==> config.mk <==
export PLATFORM = ihp-sg13g2
export DESIGN_NAME = mvau_weight_fetch_flat
export DESIGN_NICKNAME = d
export VERILOG_FILES = /design/src/rtl/mvau_weight_fetch_if.sv /design/src/rtl/mvau_weight_fetch.sv /design/src/flat_wrapper.sv
export SDC_FILE = /design/constraint.sdc
export NUM_CORES = 1
export LEC_CHECK = 0
export BUFFER_PORTS_ARGS = -buffer_cell sg13g2_buf_2
export CAP_MARGIN = 0
export CORE_UTILIZATION = 40
export CTS_CLUSTER_DIAMETER = 40
export DETAILED_ROUTE_END_ITERATION = 7
export SETUP_SLACK_MARGIN = 0.3
export SLEW_MARGIN = 10
export SYNTH_ARGS = -nofsm -noshare
export SYNTH_HDL_FRONTEND = slang
export SYNTH_SLANG_ARGS = --single-unit
==> constraint.sdc <==
create_clock -name aclk -period 1.18 [get_ports aclk]
set_input_delay 0.059 -clock aclk [delete_from_list [all_inputs] [get_ports aclk]]
set_output_delay 0.059 -clock aclk [all_outputs]
set_load 0.01 [all_outputs]
==> src/rtl/mvau_weight_fetch_if.sv <==
// mvau_weight_fetch_if
// Groups the two buses of the weight fetcher:
//   - the read port of the weight memory (address out, registered data back)
//   - the weight word stream sent to the PE datapath (valid/ready)
// Modports:
//   master : the fetcher (drives wmem_addr, wt_data, wt_valid)
//   slave  : memory + datapath side (drives wmem_rdata, wt_ready)
interface mvau_weight_fetch_if #(
  parameter int SIMD         = 2,
  parameter int TW           = 1,
  parameter int WMEM_ADDR_BW = 4
);
  localparam int WW = SIMD * TW;

  logic [WMEM_ADDR_BW-1:0] wmem_addr;
  logic [WW-1:0]           wmem_rdata;
  logic [WW-1:0]           wt_data;
  logic                    wt_valid;
  logic                    wt_ready;

  modport master (
    output wmem_addr,
    input  wmem_rdata,
    output wt_data,
    output wt_valid,
    input  wt_ready
  );

  modport slave (
    input  wmem_addr,
    output wmem_rdata,
    input  wt_data,
    input  wt_valid,
    output wt_ready
  );
endinterface

==> src/rtl/mvau_weight_fetch.sv <==
// mvau_weight_fetch
// Read controller for one MVAU weight memory bank. On start it walks the
// memory addresses 0..WMEM_DEPTH-1, NUM_REPS times. It hides the memory's
// one-cycle registered read latency behind a small output FIFO, and it
// streams the words to the PE datapath with full backpressure.
// Ports:
//   aclk  : clock
//   rst   : synchronous, active-high reset; aborts any job in progress
//   start : begins a job; only looked at while idle
//   busy  : a job is in progress
//   done  : one-cycle pulse on the last output handshake of a job
//   bus   : master side of mvau_weight_fetch_if (memory read port + weight stream)
module mvau_weight_fetch #(
  parameter int SIMD         = 2,
  parameter int TW           = 1,
  parameter int WMEM_DEPTH   = 4,
  parameter int WMEM_ADDR_BW = 4,
  parameter int NUM_REPS     = 4,
  parameter int FIFO_DEPTH   = 4
) (
  input  logic aclk,
  input  logic rst,
  input  logic start,
  output logic busy,
  output logic done,
  mvau_weight_fetch_if.master bus
);

  localparam int WW     = SIMD * TW;
  localparam int PTR_BW = $clog2(FIFO_DEPTH);
  localparam int OCC_BW = PTR_BW + 1;
  localparam int CRD_BW = OCC_BW + 1;
  localparam int REP_BW = (NUM_REPS > 1) ? $clog2(NUM_REPS) : 1;

  typedef enum logic [1:0] {IDLE, RUN, DRAIN} state_t;

  state_t                  state_q;
  logic [WMEM_ADDR_BW-1:0] addr_q;
  logic [WMEM_ADDR_BW-1:0] wmemAddr_q;
  logic [REP_BW-1:0]       rep_q;
  logic                    stage1_q;
  logic                    stage2_q;
  logic [WW-1:0]           fifoMem_q [FIFO_DEPTH];
  logic [PTR_BW-1:0]       wrPtr_q;
  logic [PTR_BW-1:0]       rdPtr_q;
  logic [OCC_BW-1:0]       occ_q;
  logic [OCC_BW-1:0]       occ_d;

  logic [CRD_BW-1:0] credit;
  logic              issue;
  logic              push;
  logic              pop;
  logic              lastAddr;
  logic              lastRep;
  logic              finalPop;

  // Credits count FIFO entries plus reads still travelling through the
  // issue->capture pipe. A read is issued only if its word is certain to
  // find a free FIFO slot, so the FIFO can never overflow.
  always_comb begin
    credit   = CRD_BW'(occ_q) + CRD_BW'(stage1_q) + CRD_BW'(stage2_q);
    issue    = (state_q == RUN) && (credit < CRD_BW'(FIFO_DEPTH));
    push     = stage2_q;
    pop      = (occ_q != '0) && bus.wt_ready;
    lastAddr = (addr_q == WMEM_ADDR_BW'(WMEM_DEPTH - 1));
    lastRep  = (rep_q == REP_BW'(NUM_REPS - 1));
    // Once every read has been issued, the final word is the one that
    // leaves a FIFO with a single entry and nothing still in flight.
    finalPop = (state_q == DRAIN) && pop && (occ_q == OCC_BW'(1))
               && !stage1_q && !stage2_q;
    occ_d    = occ_q + OCC_BW'(push) - OCC_BW'(pop);
  end

  assign busy         = (state_q != IDLE);
  assign done         = finalPop;
  assign bus.wmem_addr = wmemAddr_q;
  assign bus.wt_valid  = (occ_q != '0);
  assign bus.wt_data   = fifoMem_q[rdPtr_q];

  // Job FSM plus address/repetition counters and the 2-stage tag pipe.
  // The tag in stage 2 marks the cycle whose wmem_rdata belongs to an
  // issued read, so it is written into the FIFO at the following edge.
  always_ff @(posedge aclk) begin
    if (rst) begin
      state_q    <= IDLE;
      addr_q     <= '0;
      rep_q      <= '0;
      wmemAddr_q <= '0;
      stage1_q   <= 1'b0;
      stage2_q   <= 1'b0;
      wrPtr_q    <= '0;
      rdPtr_q    <= '0;
      occ_q      <= '0;
    end else begin
      stage1_q <= issue;
      stage2_q <= stage1_q;
      occ_q    <= occ_d;
      if (push) wrPtr_q <= wrPtr_q + PTR_BW'(1);
      if (pop)  rdPtr_q <= rdPtr_q + PTR_BW'(1);

      if (issue) begin
        wmemAddr_q <= addr_q;
        if (lastAddr) begin
          addr_q <= '0;
          rep_q  <= lastRep ? '0 : rep_q + REP_BW'(1);
        end else begin
          addr_q <= addr_q + WMEM_ADDR_BW'(1);
        end
      end

      case (state_q)
        IDLE: begin
          if (start) begin
            state_q <= RUN;
            addr_q  <= '0;
            rep_q   <= '0;
          end
        end
        RUN: begin
          if (issue && lastAddr && lastRep) state_q <= DRAIN;
        end
        DRAIN: begin
          if (finalPop) state_q <= IDLE;
        end
        default: state_q <= IDLE;
      endcase
    end
  end

  // FIFO storage is cleared on reset so the head word reads as zero.
  always_ff @(posedge aclk) begin
    if (rst) begin
      for (int i = 0; i < FIFO_DEPTH; i++) fifoMem_q[i] <= '0;
    end else if (push) begin
      fifoMem_q[wrPtr_q] <= bus.wmem_rdata;
    end
  end

endmodule

==> src/flat_wrapper.sv <==
// flat-port wrapper written by rule: the top's interface ports become plain ports
module mvau_weight_fetch_flat 
#(
  parameter int SIMD         = 2,
  parameter int TW           = 1,
  parameter int WMEM_DEPTH   = 4,
  parameter int WMEM_ADDR_BW = 4,
  parameter int NUM_REPS     = 4,
  parameter int FIFO_DEPTH   = 4
)
  (aclk, rst, start, busy, done, bus_wmem_addr, bus_wmem_rdata, bus_wt_data, bus_wt_valid, bus_wt_ready);
  mvau_weight_fetch_if #(.SIMD(SIMD), .TW(TW), .WMEM_ADDR_BW(WMEM_ADDR_BW)) bus_i ();
  input  logic aclk;
  input  logic rst;
  input  logic start;
  output logic busy;
  output logic done;
  output wire logic [$bits(bus_i.wmem_addr)-1:0] bus_wmem_addr;
  input wire logic [$bits(bus_i.wmem_rdata)-1:0] bus_wmem_rdata;
  output wire logic [$bits(bus_i.wt_data)-1:0] bus_wt_data;
  output wire logic [$bits(bus_i.wt_valid)-1:0] bus_wt_valid;
  input wire logic [$bits(bus_i.wt_ready)-1:0] bus_wt_ready;
  assign bus_wmem_addr = bus_i.wmem_addr;
  assign bus_i.wmem_rdata = bus_wmem_rdata;
  assign bus_wt_data = bus_i.wt_data;
  assign bus_wt_valid = bus_i.wt_valid;
  assign bus_i.wt_ready = bus_wt_ready;
  mvau_weight_fetch #(.SIMD(SIMD), .TW(TW), .WMEM_DEPTH(WMEM_DEPTH), .WMEM_ADDR_BW(WMEM_ADDR_BW), .NUM_REPS(NUM_REPS), .FIFO_DEPTH(FIFO_DEPTH)) u_core (.aclk(aclk), .rst(rst), .start(start), .busy(busy), .done(done), .bus(bus_i));
endmodule
==> results of run 1 <==
layout by cell type (no fill, tap or decap), types with 3 or more instances in the layout:
cell type	netlist	layout
nor2_2	1	3
a21oi_2	1	3
dfrbpq_2	0	7
buf_2	1	19
o21ai_1	7	7
buf_1	4	23
inv_1	9	8
tiehi	1	31
mux2_1	13	13
buf_8	0	5
nor3_2	0	3
nor2_1	22	20
nor2b_2	0	3
nor4_1	3	3
and2_1	5	5
a21oi_1	11	9
nand2b_1	5	4
nor2b_1	10	7
xor2_1	3	3
nor3_1	8	5
dfrbpq_1	31	24
nand2_1	10	8
buf_4	0	9
sequential cells by signal, indices dropped and copies added, names as in the netlist, named ones only:
signal,cells
u_core.occ_q,3
u_core.wrPtr_q,2
u_core.bus.wmem_addr,4
u_core.state_q,2
u_core.push,1
u_core.stage1_q,1
u_core.rep_q,2
u_core.fifoMem_q,8
u_core.addr_q,4
u_core.rdPtr_q,2
worst reg2reg max path, delay by kind of cell (launching register included):
kind | cells | stage delay, ns
buf+inv | 3 | 0.22
xor+xnor | 1 | 0.13
flops | 1 | 0.19
simple gates | 3 | 0.33
stage by stage:
stage | std cells | util (%)
floorplan | 192 | -
global placement | 210 | 46.41
detailed placement | 210 | 46.41
CTS | 236 | 51.16
global route | 244 | 53.23
finish | 244 | 53.23
report_power, final:
group	total (mW)	switching (mW)	internal [mW]
logic	0.112	0.0618	0.0499
clock network	0.592	0.263	0.329
registers	1.45	0.0106	1.44
total	2.16	0.335	1.82
cells by family (layout without fill, tap and decap cells):
logic type	Yosys count	in the layout	synth area share, %
AND/OR/NAND/NOR	76	76	24.10
flip-flops	31	31	52.67
AO/OA/AOI/OAI	20	20	6.608
multiplexers	15	15	10.82
buffers and inverters	14	66	3.021
XOR/XNOR	5	5	2.517
other	1	31	0.2517
area by class of cell:
| type | instances | area [µm²] |
|---|---|---|
| clock buffers | 14 | 166.9 |
| clock inverters | 1 | 5.443 |
| fillers | 408 | 3286 |
| inverters | 9 | 56.25 |
| multi-input cells | 116 | 1334 |
| flip-flops and latches | 31 | 1531 |
| tie cells | 31 | 225.0 |
| repair buffers | 42 | 420.9 |
metal layers:
layer,vias up,share of wire (%),global-route usage [%]
Metal1,712,-,-
Metal2,517,59,12.51
Metal3,16,39,7.244
Metal4,5,1.3,0
Metal5,-,0.42,0
what timing repair did:
| action | in CTS | in global routing |
|---|---|---|
| pin swaps | 10 | 7 |
| setup buffers | 11 | 8 |
| endpoints found under the setup margin | 23 | 31 |
| resized for setup | 16 | 18 |
path summary, 6_finish.rpt:
kind | startpoint | to | slack [ns] | depth (start not counted)
max | u_core.occ_q[1] | bus_wt_valid | 0.18 | 5
min | bus_wmem_rdata[1] | u_core.fifoMem_q[0][1] | 0.04 | 3
max reg2reg | u_core.occ_q[1] | flip-flop | 0.20 | 7
min reg2reg | u_core.stage1_q | u_core.push | 0.31 | 2
==> run metrics, run 1 <==
gpl congestion=roughly 0.45; row cnt=22; final setup TNS=0 ns; grt ovf=0; FF+latch count, synth=31; Worst Path Buf+Inv=4; Worst Hold Class=in2reg; Final Cycle Share=84.36%; RSZ-0062 raised after global routing=true; Buffers on Ports=14; Final nets=246; post-synthesis average cell area=17.80 µm²; Setup-failing EPs final=0; DRC Markers=0; die footprint=14,380 µm²; CTS H-tree lvls=3; WP data required=~1.1 ns; DRT Metal2 WL=2.669 mm; static leakage=around 220 nW; via count=1,250; Synth area leaders=dfrbpq_1, mux2_1, nor2_1; part of the Yosys area used for sequential elements=52.67%; CTS hold repair buffers=0; Synth cell types=29; Final Power=2.156 mW; I/O pins=15; Top FF cell, synth=dfrbpq_1; slack of the critical path=0.1845 ns; critical path arrival=0.94 ns; fin. max-slew vios=0; hold_ws=0.03965 ns; Syn Std Cell Area=2883 µm²; Core Box Area=7025 µm²; clk sink count=31; Worst VDD drop=4603 µV; most frequent CP cell=buf_8; top cells by count, synth=dfrbpq_1, nor2_1, mux2_1; Metal4 wire length=approximately 60 µm; Max Clock Freq=roughly 1000 MHz; Crit Path Class=reg2out; post-placement cell area=3260 µm²; Die Height=119.9 µm; Die X=119.9 µm; ANT cells=0; Initial Util=41.04%; Synth area leader=dfrbpq_1; gr usage total=4.779%; HPWL after DPL=approximately 3.2 mm; most frequent cell after synthesis=dfrbpq_1; Worst setup EP type=output pin; fin crit period=0.9955 ns; CTS Buf Count=9; initial DRC count=42; CP Max Fanout=6; final hold violation count=0; initial antenna violation count=0; Metal3 wire len=1.789 mm; max-fanout violation count=0; DR vias/cell=5.123; clk root buf=buf_4; critical path's largest stage delay=0.21 ns; synth warn=1; cell area power density=576.6 nW/µm²; drt wl/cell=18.59 µm; Least-Margin Pin Slew=between 0.15 and 0.2 ns; synthesized netlist cell count=roughly 160; Post-DRT Antenna Nets=0; First-pass DRT Iterations=4; Critical Path Start Type=flip-flop; worst skew pair latency=0.22 ns; layout cell share with drive strength beyond 1=25.00%; MaxCap Viol Count=0; Top delay family on crit path=buffers and inverters; clk slew on worst S/H paths=around 0.040 ns; number of global-route vias before repair=about 1,300; Max Buffers Root-to-Sink=2; Critical-path top delay cell=or3_2; Area growth, synth to finish=29.70%; TritonCTS clock tree=done; first-pass GRT wire length=7.351 mm; pre-CTS setup slack=~0.19 ns; cells along the critical path=buf_8 -> buf_1 -> buf_8 -> or3_2 -> buf_8; Post-Layout Inst Area=3739 µm²; largest net degree at the start of global routing=9; Setup Skew=0.003378 ns; Tap Cells=0; Synth top area share=52.67%; status=finished clean; relative slew slack=between 90% and 100%; wirelength, routed=4.537 mm
No activity file was read; power rests on OpenSTA's default activity.
==> run 2, diff against run 1 <==
Clock period 1.18 ns to 1 ns, I/O delays scaled along.
==> run metrics, run 2 (synthesis gave the netlist of run 1 again) <==
first-pass GRT wire length=7.941 mm; fin crit period=1.027 ns; die footprint=14,380 µm²; layout cell share with drive strength beyond 1=28.02%; Worst Hold Class=in2reg; CP Max Fanout=7; clk slew on worst S/H paths=approximately 0.040 ns; clk sink count=31; Setup Skew=a little under 0.004 ns; initial antenna violation count=0; Final nets=258; reg2reg setup slack=-0.03 ns; hold_ws=about 0.026 ns; gpl congestion=0.4539; DR vias/cell=slightly above 5; post-placement cell area=3358 µm²; DRC Markers=0; First-pass DRT Iterations=4; violated checks=setup timing; gr usage total=5.161%; Worst setup EP type=flip-flop; Initial Util=41.04%; fin. max-slew vios=0; Die X=approximately 120 µm; drt wl/cell=19.08 µm; Max Clock Freq=974.1 MHz; MaxCap Viol Count=0; CTS Buf Count=9; number of global-route vias before repair=1,351; HPWL after DPL=3.483 mm; Net Sw Power=0.3989 mW; max reg flops=8; worst reg-to-reg path cell count=7; TritonCTS clock tree=done; critical path arrival=1.12 ns; final setup TNS=-0.03011 ns; clk root buf=buf_4; sequential cell area=1531 µm²; CTS H-tree lvls=3; final hold violation count=0; power share of the clock group=between 20% and 30%; grt ovf=0; Reg-to-Reg End=u_core.fifoMem_q[2][0]; CTS hold repair buffers=0; hold_sp=bus_wmem_rdata[1]; wirelength, routed=4.904 mm; Crit Path Class=reg2reg; Setup-failing EPs final=2; Least-Margin Pin Slew=~0.18 ns; slack of the critical path=-0.02664 ns; Buffers on Ports=14; Gate power share=under 10%; RSZ-0062 raised after global routing=true; ANT cells=0; initial DRC count=42; Seq pwr share=between 60% and 70%; Worst VDD drop=20,610 µV; Post-Layout Cell Count=257; Largest Register=u_core.fifoMem_q; max-fanout violation count=0; status=finished with violations; Crit Reg-Reg Startpoint=u_core.push; area taken by multi-input logic gates=1370 µm²; relative slew slack=92.94%; largest net degree at the start of global routing=9; Die Height=approximately 120 µm; Pint=between 2 and 2.5 mW; Max Buffers Root-to-Sink=2; Post-DRT Antenna Nets=0; most frequent cells in the layout=tiehi, buf_1, dfrbpq_1, buf_2, nor2_1; WP data required=1.09 ns; cell area power density=around 650 nW/µm²; Post-Layout Inst Area=3946 µm²; via count=1,301; sw frac=15.50%; fillers=between 300 and 400; Final Cycle Share=102.7%; Core Box Area=7025 µm²; Tap Cells=0; row cnt=22; Placed Cells=219; Area growth, synth to finish=36.88%; Critical Path Start Type=flip-flop; I/O pins=15; Hold Crit Endpoint=u_core.fifoMem_q[1][1]; static leakage=214.5 nW; worst skew pair latency=0.22 ns; hold depth=3
-- run 2: worst max-delay path by stage --
stage                 startpoint                      end
2_1_floorplan  u_core.state_q[1]         u_core.addr_q[3]
3_3_place_gp   u_core.state_q[1]  u_core.bus.wmem_addr[3]
3_5_place_dp   u_core.state_q[1]         u_core.addr_q[0]
4_1_cts              u_core.push                     done
5_1_grt              u_core.push                     done
6_report             u_core.push   u_core.fifoMem_q[2][0]
-- run 2: repair_timing --
| action | in CTS | in global routing |
|---|---|---|
| setup endpoints to repair | 34 | 35 |
| setup buffers | 22 | 0 |
| pin swaps | 13 | 9 |
| resized for setup | 31 | 10 |
-- run 2: final cells by class --
cell class | count | area share, %
Multi-Input combinational cell | 116 | 34.71
Timing Repair Buffer | 54 | 14.76
Inverter | 9 | 1.471
Tie cell | 31 | 5.701
Clock inverter | 1 | 0.1379
Clock buffer | 15 | 4.414
Sequential cell | 31 | 38.80
-- run 2: per-stage QoR --
step | utilization, % | setup WS (ns) | power [mW]
2_1_floorplan | - | 0.1010 | 1.810
3_3_place_gp | 47.80 | 0.04744 | 1.847
3_5_place_dp | 47.80 | 0.03067 | 1.848
4_1_cts | 55.71 | -0.02254 | 2.592
5_1_grt | 56.17 | -0.08586 | 2.669
6_report | 56.17 | -0.02664 | 2.574
-- run 2: worst max-delay path, cell delays in order (launching register included) --
cell and delay, ns:
dfrbpq_2 0.20, buf_8 0.08, buf_1 0.08, buf_8 0.08, buf_16 0.07, nand3b_1 0.14
mux2_1 0.16, nor2b_1 0.10
-- run 2: layer usage --
metal	share of wire, %	GRT usage (%)	wire length [µm]
Metal2	57	13.98	2796
Metal4	2.1	0.1664	103
Metal5	0	0	0
Metal3	41	7.345	2004
-- run 2: power groups by stage --
stage / clock network [mW] / logic [mW] / registers, mW
final: 0.706 / 0.155 / 1.71
after global routing: 0.784 / 0.173 / 1.71
after CTS: 0.729 / 0.152 / 1.71
after detailed placement: 0 / 0.119 / 1.73
after global placement: 0 / 0.118 / 1.73
after floorplan: 0 / 0.0818 / 1.73
